[src/rtl/semaforo_param.sv]
// Two-road traffic-light controller with parametrised phase durations, a road-B demand latch
// and a blinking-yellow night mode. State and counter advance only on the prescaler tick.
//
// state     | meaning
// VERDE_A   | road A green, road B red; holds at end until road B demand
// AMARELO_A | road A yellow, road B red
// VERM_1    | all-red clearance before road B
// VERDE_B   | road B green, road A red
// AMARELO_B | road B yellow, road A red
// VERM_2    | all-red clearance before road A; also the night-exit landing state
// NOITE_ON  | night mode, both yellow lamps on
// NOITE_OFF | night mode, all lamps off
module semaforo_param #(
  parameter int unsigned T_VERDE_A    = 4,
  parameter int unsigned T_VERDE_B    = 3,
  parameter int unsigned T_AMARELO    = 2,
  parameter int unsigned T_VERM_TOTAL = 1,
  parameter int unsigned T_PISCA      = 1,
  parameter int unsigned CW           = 8
) (
  input  logic       clk,
  input  logic       rst,
  input  logic       tick,
  input  logic       modo,
  input  logic       req_b,
  output logic [2:0] luz_a,
  output logic [2:0] luz_b,
  output logic [2:0] fase
);

  typedef enum logic [2:0] {
    VERDE_A   = 3'd0,
    AMARELO_A = 3'd1,
    VERM_1    = 3'd2,
    VERDE_B   = 3'd3,
    AMARELO_B = 3'd4,
    VERM_2    = 3'd5,
    NOITE_ON  = 3'd6,
    NOITE_OFF = 3'd7
  } state_t;

  state_t          state;
  state_t          state_nx;
  logic [CW-1:0]   cnt;
  logic [CW-1:0]   cnt_nx;
  logic            req_pend;
  logic            at_end;
  logic            night;
  logic            enter_b;

  // Terminal count of the phase counter for each state (duration minus one).
  function automatic logic [CW-1:0] last_cnt(input state_t s);
    case (s)
      VERDE_A:             return CW'(T_VERDE_A - 1);
      VERDE_B:             return CW'(T_VERDE_B - 1);
      AMARELO_A, AMARELO_B: return CW'(T_AMARELO - 1);
      VERM_1, VERM_2:      return CW'(T_VERM_TOTAL - 1);
      default:             return CW'(T_PISCA - 1);
    endcase
  endfunction

  // Lamp pattern {luz_a, luz_b}, each {verde, amarelo, vermelho}.
  function automatic logic [5:0] lamps(input state_t s);
    case (s)
      VERDE_A:   return {3'b100, 3'b001};
      AMARELO_A: return {3'b010, 3'b001};
      VERM_1:    return {3'b001, 3'b001};
      VERDE_B:   return {3'b001, 3'b100};
      AMARELO_B: return {3'b001, 3'b010};
      VERM_2:    return {3'b001, 3'b001};
      NOITE_ON:  return {3'b010, 3'b010};
      default:   return {3'b000, 3'b000};
    endcase
  endfunction

  assign at_end  = (cnt == last_cnt(state));
  assign night   = (state == NOITE_ON) || (state == NOITE_OFF);
  assign enter_b = (state_nx == VERDE_B) && (state != VERDE_B);

  always_comb begin
    state_nx = state;
    cnt_nx   = cnt;
    if (tick) begin
      if (night && !modo) begin
        state_nx = VERM_2;
        cnt_nx   = '0;
      end else if (!night && modo) begin
        state_nx = NOITE_ON;
        cnt_nx   = '0;
      end else if (!at_end) begin
        cnt_nx = cnt + 1'b1;
      end else begin
        cnt_nx = '0;
        case (state)
          VERDE_A: begin
            // Without demand the green is held and the counter saturates.
            if (req_pend || req_b) begin
              state_nx = AMARELO_A;
            end else begin
              cnt_nx = cnt;
            end
          end
          AMARELO_A: state_nx = VERM_1;
          VERM_1:    state_nx = VERDE_B;
          VERDE_B:   state_nx = AMARELO_B;
          AMARELO_B: state_nx = VERM_2;
          VERM_2:    state_nx = VERDE_A;
          NOITE_ON:  state_nx = NOITE_OFF;
          NOITE_OFF: state_nx = NOITE_ON;
          default: begin
            state_nx = VERM_2;
            cnt_nx   = '0;
          end
        endcase
      end
    end
  end

  always_ff @(posedge clk or negedge rst) begin
    if (!rst) begin
      state    <= VERDE_A;
      cnt      <= '0;
      req_pend <= 1'b0;
      luz_a    <= 3'b100;
      luz_b    <= 3'b001;
      fase     <= 3'd0;
    end else begin
      state          <= state_nx;
      cnt            <= cnt_nx;
      {luz_a, luz_b} <= lamps(state_nx);
      fase           <= 3'(state_nx);
      // Entering VERDE_B serves the demand; a new request on that same edge is dropped.
      req_pend       <= enter_b ? 1'b0 : (req_pend | req_b);
    end
  end

endmodule

[config.mk]
export PLATFORM = asap7
export DESIGN_NAME = semaforo_param
export DESIGN_NICKNAME = d
export VERILOG_FILES = /design/src/rtl/semaforo_param.sv
export SDC_FILE = /design/constraint.sdc
export NUM_CORES = 1
export LEC_CHECK = 0
export BUFFER_PORTS_ARGS = -buffer_cell BUFx2_ASAP7_75t_R
export CORE_MARGIN = 1
export CORE_UTILIZATION = 45
export CORNER = TC
export DETAILED_ROUTE_END_ITERATION = 10
export GPL_TIMING_DRIVEN = 0
export PLACE_DENSITY = 0.68
export SYNTH_ARGS = -nofsm -noshare
export SYNTH_HDL_FRONTEND = slang
export SYNTH_SLANG_ARGS = --single-unit
[constraint.sdc]
# times in ps, capacitances in fF
create_clock -name clk -period 700 [get_ports clk]
set_input_delay 105 -clock clk [delete_from_list [all_inputs] [get_ports clk]]
set_output_delay 105 -clock clk [all_outputs]
set_load 0.5 [all_outputs]
# Yosys cells after proc, flatten, opt, wreduce, memory -nomap -nowiden
# Cells that the tools add are included.
[classes] add_sub_neg=1 reduce_logical=12 n_eq_ne=16 muxes=14 n_bitwise=1
[op_table] cell="2-to-1 mux 8 bit" n=5
[op_table] cell="case mux 6 bit (6 select lines)" n=1
[op_table] cell="case mux 3 bit (8 select lines)" n=1
[op_table] cell="== test 3 bit, second input constant" n=7
[op_table] cell="2-to-1 mux 3 bit" n=5
[op_table] cell="== test 3 x 2 -> 1 bit, second input constant" n=4
[op_table] cell="adder 8 x 1 -> 8 bit, second input constant" n=1
[op_table] cell="== test 8 bit" n=1
[op_table] cell="== test 3 x 1 -> 1 bit, second input constant" n=2
[op_table] cell="logical NOT 3 bit" n=2
[op_table] cell="case mux 2 bit (3 select lines)" n=1
[op_table] cell="!= test 5 bit, second input constant" n=1
[op_table] cell="OR reduction 2 bit" n=2
[op_table] cell="logical AND 1 bit" n=3
[op_table] cell="!= test 3 x 2 -> 1 bit, second input constant" n=1
[op_table] cell="logical NOT 1 bit" n=2
[op_table] cell="logical OR 1 bit" n=2
[op_table] cell="AND reduction 2 bit" n=1
[op_table] cell="2-to-1 mux 1 bit" n=1
[op_table] cell="bitwise OR 1 bit" n=1
[totals] in_bits=5 out_inout_bits=9 ff_bits=18 wordCells=49

# Logic depth before layout (Yosys ltp)
# Gate-level depths: netlist of the first run.
[depth] depth_word=11 ltp_mapped=10

# Worst setup path after synthesis of the first run
# OpenSTA, ideal clock, no wires.
[synth_timing] kind="reg2reg" start="reg cnt[1]" end="reg req_pend" required_ps=671.9 n_path_buf=0 period_less_slack_ps=320.9 setup_ps=28.1 slack_ps=379.1 arrival_ps=292.9 path_stages_with_launch=9 path_cell_list="DFFASRHQNx1 INVx1 OR4x1 AO31x2 AO21x2 AOI211x1 INVx3 AND3x4 AOI22x1"
[synth_between] elab_chain_cells=8
[synth_rtl] item="from (decl)" line_no="44" rtl="logic [CW-1:0] cnt;"
[synth_rtl] item="from (signal assigned)" line_no="129" rtl="cnt <= cnt_nx;"
[synth_rtl] item="== test 8 bit" line_no="76" rtl="assign at_end = (cnt == last_cnt(state));"
[synth_rtl] item="2-to-1 mux 3 bit" line_no="90" rtl="end else if (!at_end) begin"
[synth_rtl] item="2-to-1 mux 3 bit" line_no="87" rtl="end else if (!night && modo) begin"
[synth_rtl] item="2-to-1 mux 3 bit" line_no="84" rtl="if (night && !modo) begin"
[synth_rtl] item="2-to-1 mux 3 bit" line_no="83" rtl="if (tick) begin"
[synth_rtl] item="net state_nx[0]" line_no="43" rtl="state_t state_nx;"
[synth_rtl] item="== test 3 x 2 -> 1 bit" line_no="78" rtl="assign enter_b = (state_nx == VERDE_B) && (state != VERDE_B);"
[synth_rtl] item="logical AND 1 bit" line_no="78"
[synth_rtl] item="2-to-1 mux 1 bit" line_no="133" rtl="req_pend <= enter_b ? 1'b0 : (req_pend | req_b);"
[synth_rtl] item="to (signal assigned)" line_no="133"
[synth_rtl] item="to (decl)" line_no="46" rtl="logic req_pend;"
# The timed path passes the listed nets, and every way through them passes these cells.
# A chain may end at the register's enable or synchronous reset.

# Final worst setup path of the first run
# Same ends and word-level chain as after synthesis.

==> results of run 1 <==
## cells in the final DEF, fill, tap and decap left out, types with 2 or more instances in the layout
| master | count |
|---|---|
| OAI21x1 | 2 |
| AND3x1 | 5 |
| BUFx12f | 2 |
| INVx3 | 3 |
| OR2x2 | 3 |
| OA211x2 | 4 |
| NAND2x1 | 2 |
| OR3x1 | 8 |
| BUFx3 | 2 |
| TIEHIx1 | 18 |
| NOR2x1 | 3 |
| DFFASRHQNx1 | 18 |
| OR4x1 | 4 |
| AND4x1 | 10 |
| AO32x1 | 2 |
| AND2x2 | 8 |
| AO21x1 | 19 |
| INVx1 | 21 |
| BUFx2 | 17 |
| AOI211x1 | 2 |
## routing by layer
metal	track usage, %	vias up	share of wire, %
M1	-	531	-
M2	12.7	756	39
M3	12.1	54	50
M4	1.32	9	6.9
M5	3.02	0	4.4
M6	0	0	0
M7	0	-	0
## layout make-up
cell class                      instances  area (µm²)  area share, %
Clock buffer                            4       0.394           1.81
Buffer                                  7       0.948           4.37
Tap cell                               46        1.34           6.18
Timing Repair Buffer                   12       0.875           4.03
Sequential cell                        18        6.82           31.5
Multi-Input combinational cell         85        9.08           41.9
Tie cell                               18       0.787           3.63
Inverter                               27        1.44           6.65
## cell families after synthesis
group           share of synthesized area (%)
simple gates                             23.4
compound gates                           25.3
buf+inv                                  13.0
flops                                    37.2
xor+xnor                                0.874
other cells                             0.238
## state kept, by name, indices dropped and copies added (netlist names)
register / cells
luz_a: 3
state: 3
cnt: 8
luz_b: 3
req_pend: 1
## critical path, stage by stage, from the launching register on
cell	delay, ps
DFFASRHQNx1	89
INVx1	43
OR4x1	47
AO31x2	23
AO21x2	30
AOI211x1	38
INVx3	18
AND3x4	28
AOI22x1	14
## metrics by stage
step	utilization (%)	power [W]	cells	setup WS [ps]
2_1_floorplan	-	0.000144	155	379
3_3_place_gp	54.3	0.000160	213	347
3_5_place_dp	54.3	0.000161	213	346
4_1_cts	55.3	0.000180	217	352
5_1_grt	55.3	0.000186	217	338
6_report	55.3	0.000179	217	349
## power breakdown
part / internal (W) / total [W] / switching, W
sequential: 0.0000378 / 0.0000435 / 0.00000571
combinational: 0.0000558 / 0.000117 / 0.0000611
clock: 0.00000920 / 0.0000187 / 0.00000952
## how the worst min path moves through the flow
stage                          end
after detailed placement  req_pend
after CTS                 req_pend
after global routing      req_pend
after global placement    req_pend
after floorplan           req_pend
final                     req_pend
==> flow_summary.json, run 1 <==
{
  "grt_first_pass_wirelength_um": 528,
  "crit_end": "req_pend",
  "route.antenna.remaining_nets": 0,
  "hold_viol": 0,
  "gp_congestion": 0.467,
  "endpoint_kind": "flip-flop",
  "wl_per_cell_um": 1.46,
  "ys_async_sr_fraction_pct": 100,
  "clockBufferDepth": 2,
  "postCtsSetupRepairBufs": 0,
  "synth-main-ff-cell": "DFFASRHQNx1",
  "root_buffer": "BUFx2",
  "path_class": "flip-flop to flip-flop",
  "cts_resized": 0,
  "cts_tree": "done",
  "drcViolationCount": 0,
  "grt_setup_unrepaired": "no",
  "ff2ff_path_depth": 8,
  "syn_inst": 138,
  "die_w_um": 8.38,
  "power.density_mw_per_mm2": 8260,
  "avgViaCountPerCell": 6.22,
  "irDropWorstVdd_mv": 1.89,
  "wl_m2_um": 123,
  "drv_slew": 0,
  "syn-mean-instance-area_um2": 0.133,
  "syn2layout_area_growth_pct": 18.3,
  "dpl_cell_area_um2": 21.3,
  "grt_max_degree": 19,
  "cp.required_ps": 728,
  "worstReg2RegEnd": "req_pend",
  "path_max_fanout": 9,
  "clock_latency_ps": 46,
  "hp-start": "req_pend",
  "yosysSeqAreaShare_pct": 37.2,
  "ys_warn_count": 1,
  "whs_ps": 57.3,
  "synth_commonest_cells": "INVx1 (21), AO21x1 (19), DFFASRHQNx1 (18), AND4x1 (10)",
  "io_pins": 14,
  "path_clk_slew_ps": 33,
  "grt_pass1_vias": 1270,
  "synth_top_area_share_pct": 37.2,
  "die_h_um": 8.38,
  "rows": 23,
  "htreeDepth": 1,
  "ys_ff_latch": 18,
  "cts_hold_buffers": 0,
  "syn-cell-area_um2": 18.3,
  "fillers": 234,
  "core_um2": 39.2,
  "clkSinkCount": 18,
  "synth.area.top_cells": "DFFASRHQNx1 (37%), AO21x1 (9.1%), AND4x1 (5.6%)",
  "fin_skew_ps": 4.29,
  "wl_m3_um": 157,
  "layout.nets": 177,
  "status": "completed",
  "synth_area_leader_cell": "DFFASRHQNx1",
  "leakage_nw": 15.4,
  "drive_above_1_share_pct": 31.0,
  "start_util_pct": 46.7,
  "finalSetupTns_ps": 0,
  "yosys.cell_count.top_type": "INVx1",
  "final_area_um2": 21.7,
  "num_vias": 1350,
  "maxSlewHeadroom_pct": 74.5,
  "hold_path_class": "flip-flop to flip-flop",
  "numCtsBuffers": 3,
  "reg2reg_slack_ps": 349,
  "arrival_ps": 378,
  "drt_iter0_drc": 61,
  "fmax_ghz": 2.85,
  "diodes": 0,
  "drtPass1Iterations": 2,
  "grt_usage_pct": 5.94,
  "grt_remaining_overflow": 0,
  "min_path_cells": 1,
  "wl_um": 317,
  "rr_startpoint": "cnt[1]",
  "yosysUniqueCellTypes": 37,
  "finalCritPeriodShare_pct": 50.1,
  "fin_crit_ps": 351,
  "worstSetupStartpoint": "cnt[1]",
  "cap_viol_max_count": 0,
  "portBuffers": 12,
  "post-dp-hpwl_um": 234,
  "die_area_um2": 70.3,
  "setup_viol": 0,
  "startpoint_type": "flip-flop",
  "wl_m4_um": 22,
  "worst_pin_slew_ps": 81.8
}
Power figures use the tool's default switching activity.
==> run 2, diff against run 1 <==
==> constraint.sdc (replaced) <==
# times in ps, capacitances in fF
create_clock -name clk -period 350 [get_ports clk]
set_input_delay 52.5 -clock clk [delete_from_list [all_inputs] [get_ports clk]]
set_output_delay 52.5 -clock clk [all_outputs]
set_load 0.5 [all_outputs]
==> flow_summary.json, run 2 (same netlist as run 1, synthesis figures left out) <==
{
  "grt_first_pass_wirelength_um": 528,
  "clkSinkCount": 18,
  "grt_usage_pct": 5.94,
  "postCtsSetupRepairBufs": 0,
  "status": "completed",
  "cap_viol_max_count": 0,
  "cp_slowest_cell": "DFFASRHQNx1",
  "largest-register": "cnt",
  "maxSlewHeadroom_pct": 74.8,
  "syn2layout_area_growth_pct": 18.8,
  "layout_commonest_cell": "INVx1",
  "max_stage_delay_ps": 79,
  "endpoint_kind": "flip-flop",
  "p_clk_share_pct": 10.4,
  "path_clk_slew_ps": 32,
  "arrival_ps": 362,
  "drtPass1Iterations": 4,
  "grt_max_degree": 19,
  "portBuffers": 12,
  "gp_congestion": 0.467,
  "fmax_ghz": 2.99,
  "wl_um": 318,
  "worstReg2RegEnd": "req_pend",
  "wl_per_cell_um": 1.46,
  "drt_iter0_drc": 68,
  "clockBufferDepth": 2,
  "route.antenna.remaining_nets": 0,
  "reg2reg_slack_ps": 15,
  "start_util_pct": 46.7,
  "fillers": 233,
  "finalSetupTns_ps": 0,
  "hold_viol": 0,
  "grt_setup_unrepaired": "no",
  "path_max_fanout": 8,
  "critical_path.top_delay_family": "compound AO/OA/AOI/OAI gates",
  "die_area_um2": 70.3,
  "rr_startpoint": "cnt[1]",
  "clock_latency_ps": 46,
  "cts_resized": 0,
  "crit_buf_inv": 2,
  "die_h_um": 8.38,
  "drive_above_1_share_pct": 31.4,
  "power.density_mw_per_mm2": 16500,
  "avgViaCountPerCell": 6.10,
  "netSwitchingFraction_pct": 42.5,
  "post-dp-hpwl_um": 234,
  "startpoint_type": "flip-flop",
  "grt_remaining_overflow": 0,
  "layout.nets": 178,
  "io_pins": 14,
  "path_cells": "INVx1 > OR4x1 > AO31x2 > AO21x2 > AOI211x1 > INVx3 > AND3x4 > AOI22x1",
  "rows": 23,
  "grt_pass1_vias": 1270,
  "p_int_w": 0.000207,
  "largest_reg_flops": 8,
  "final_cell_mix": "INVx1 (21), AO21x1 (19), DFFASRHQNx1 (18), TIEHIx1 (18), BUFx2 (17)",
  "combPwrFrac_pct": 65.7,
  "seq_power_share_pct": 23.8,
  "drv_slew": 0,
  "numCtsBuffers": 3,
  "irDropWorstVdd_mv": 3.77,
  "num_vias": 1330,
  "ff2ff_path_depth": 8,
  "htreeDepth": 1,
  "hold_path_class": "input port to asynchronous set/reset pin",
  "core_um2": 39.2,
  "fin_crit_ps": 335,
  "leakage_nw": 15.6,
  "cts_tree": "done",
  "root_buffer": "BUFx2",
  "diodes": 0,
  "setup_viol": 0,
  "drcViolationCount": 0,
  "switching_power_w": 0.000153,
  "cp.required_ps": 378,
  "die_w_um": 8.38,
  "worst_pin_slew_ps": 80.5,
  "finalCritPeriodShare_pct": 95.6,
  "cts_hold_buffers": 0,
  "power_w": 0.000360,
  "fin_skew_ps": 4.04,
  "path_class": "flip-flop to flip-flop"
}
-- run 2: final cells by class --
| type | instances | area (µm²) | area share (%) |
|---|---|---|---|
| Inverter | 27 | 1.44 | 6.63 |
| Tie cell | 18 | 0.787 | 3.61 |
| Buffer | 7 | 0.948 | 4.35 |
| Clock buffer | 4 | 0.394 | 1.81 |
| Sequential cell | 18 | 6.82 | 31.3 |
| Multi-Input combinational cell | 85 | 9.08 | 41.7 |
| Tap cell | 46 | 1.34 | 6.16 |
| Timing Repair Buffer | 13 | 0.962 | 4.42 |
-- run 2: worst max-delay path by stage --
stage,from,to,slack (ps),depth (start not counted)
after global placement,cnt[1],req_pend,3,8
final,cnt[1],req_pend,15,8
after floorplan,cnt[1],req_pend,29,8
after detailed placement,cnt[1],req_pend,2,8
after global routing,state[1],cnt[7],6,8
after CTS,cnt[1],req_pend,2,8
-- run 2: per-stage QoR --
| stage | cells | instance area (µm²) | util [%] | hold WS (ps) | setup WS [ps] |
|---|---|---|---|---|---|
| 2_1_floorplan | 155 | 19.1 | - | 25.8 | 29.1 |
| 3_3_place_gp | 213 | 21.3 | 54.3 | 56.7 | 3.22 |
| 3_5_place_dp | 213 | 21.3 | 54.3 | 59.4 | 2.49 |
| 4_1_cts | 217 | 21.7 | 55.3 | 10.4 | 2.11 |
| 5_1_grt | 218 | 21.8 | 55.5 | 9.89 | 6.22 |
| 6_report | 218 | 21.8 | 55.5 | 9.65 | 15.3 |
-- run 2: power by group through the flow --
| stage | sequential [W] | clock (W) | combinational (W) |
|---|---|---|---|
| 2_1_floorplan | 0.0000873 | 0 | 0.000200 |
| 3_3_place_gp | 0.0000885 | 0 | 0.000232 |
| 3_5_place_dp | 0.0000888 | 0 | 0.000234 |
| 4_1_cts | 0.0000870 | 0.0000382 | 0.000235 |
| 5_1_grt | 0.0000868 | 0.0000395 | 0.000248 |
| 6_report | 0.0000858 | 0.0000375 | 0.000237 |
-- run 2: metal layers --
metal	wire [µm]	up-vias	GRT usage, %
M1	-	533	-
M7	0	-	0
M5	14	0	3.02
M4	23	9	1.32
M3	157	62	12.1
M6	0	0	0
M2	122	726	12.7
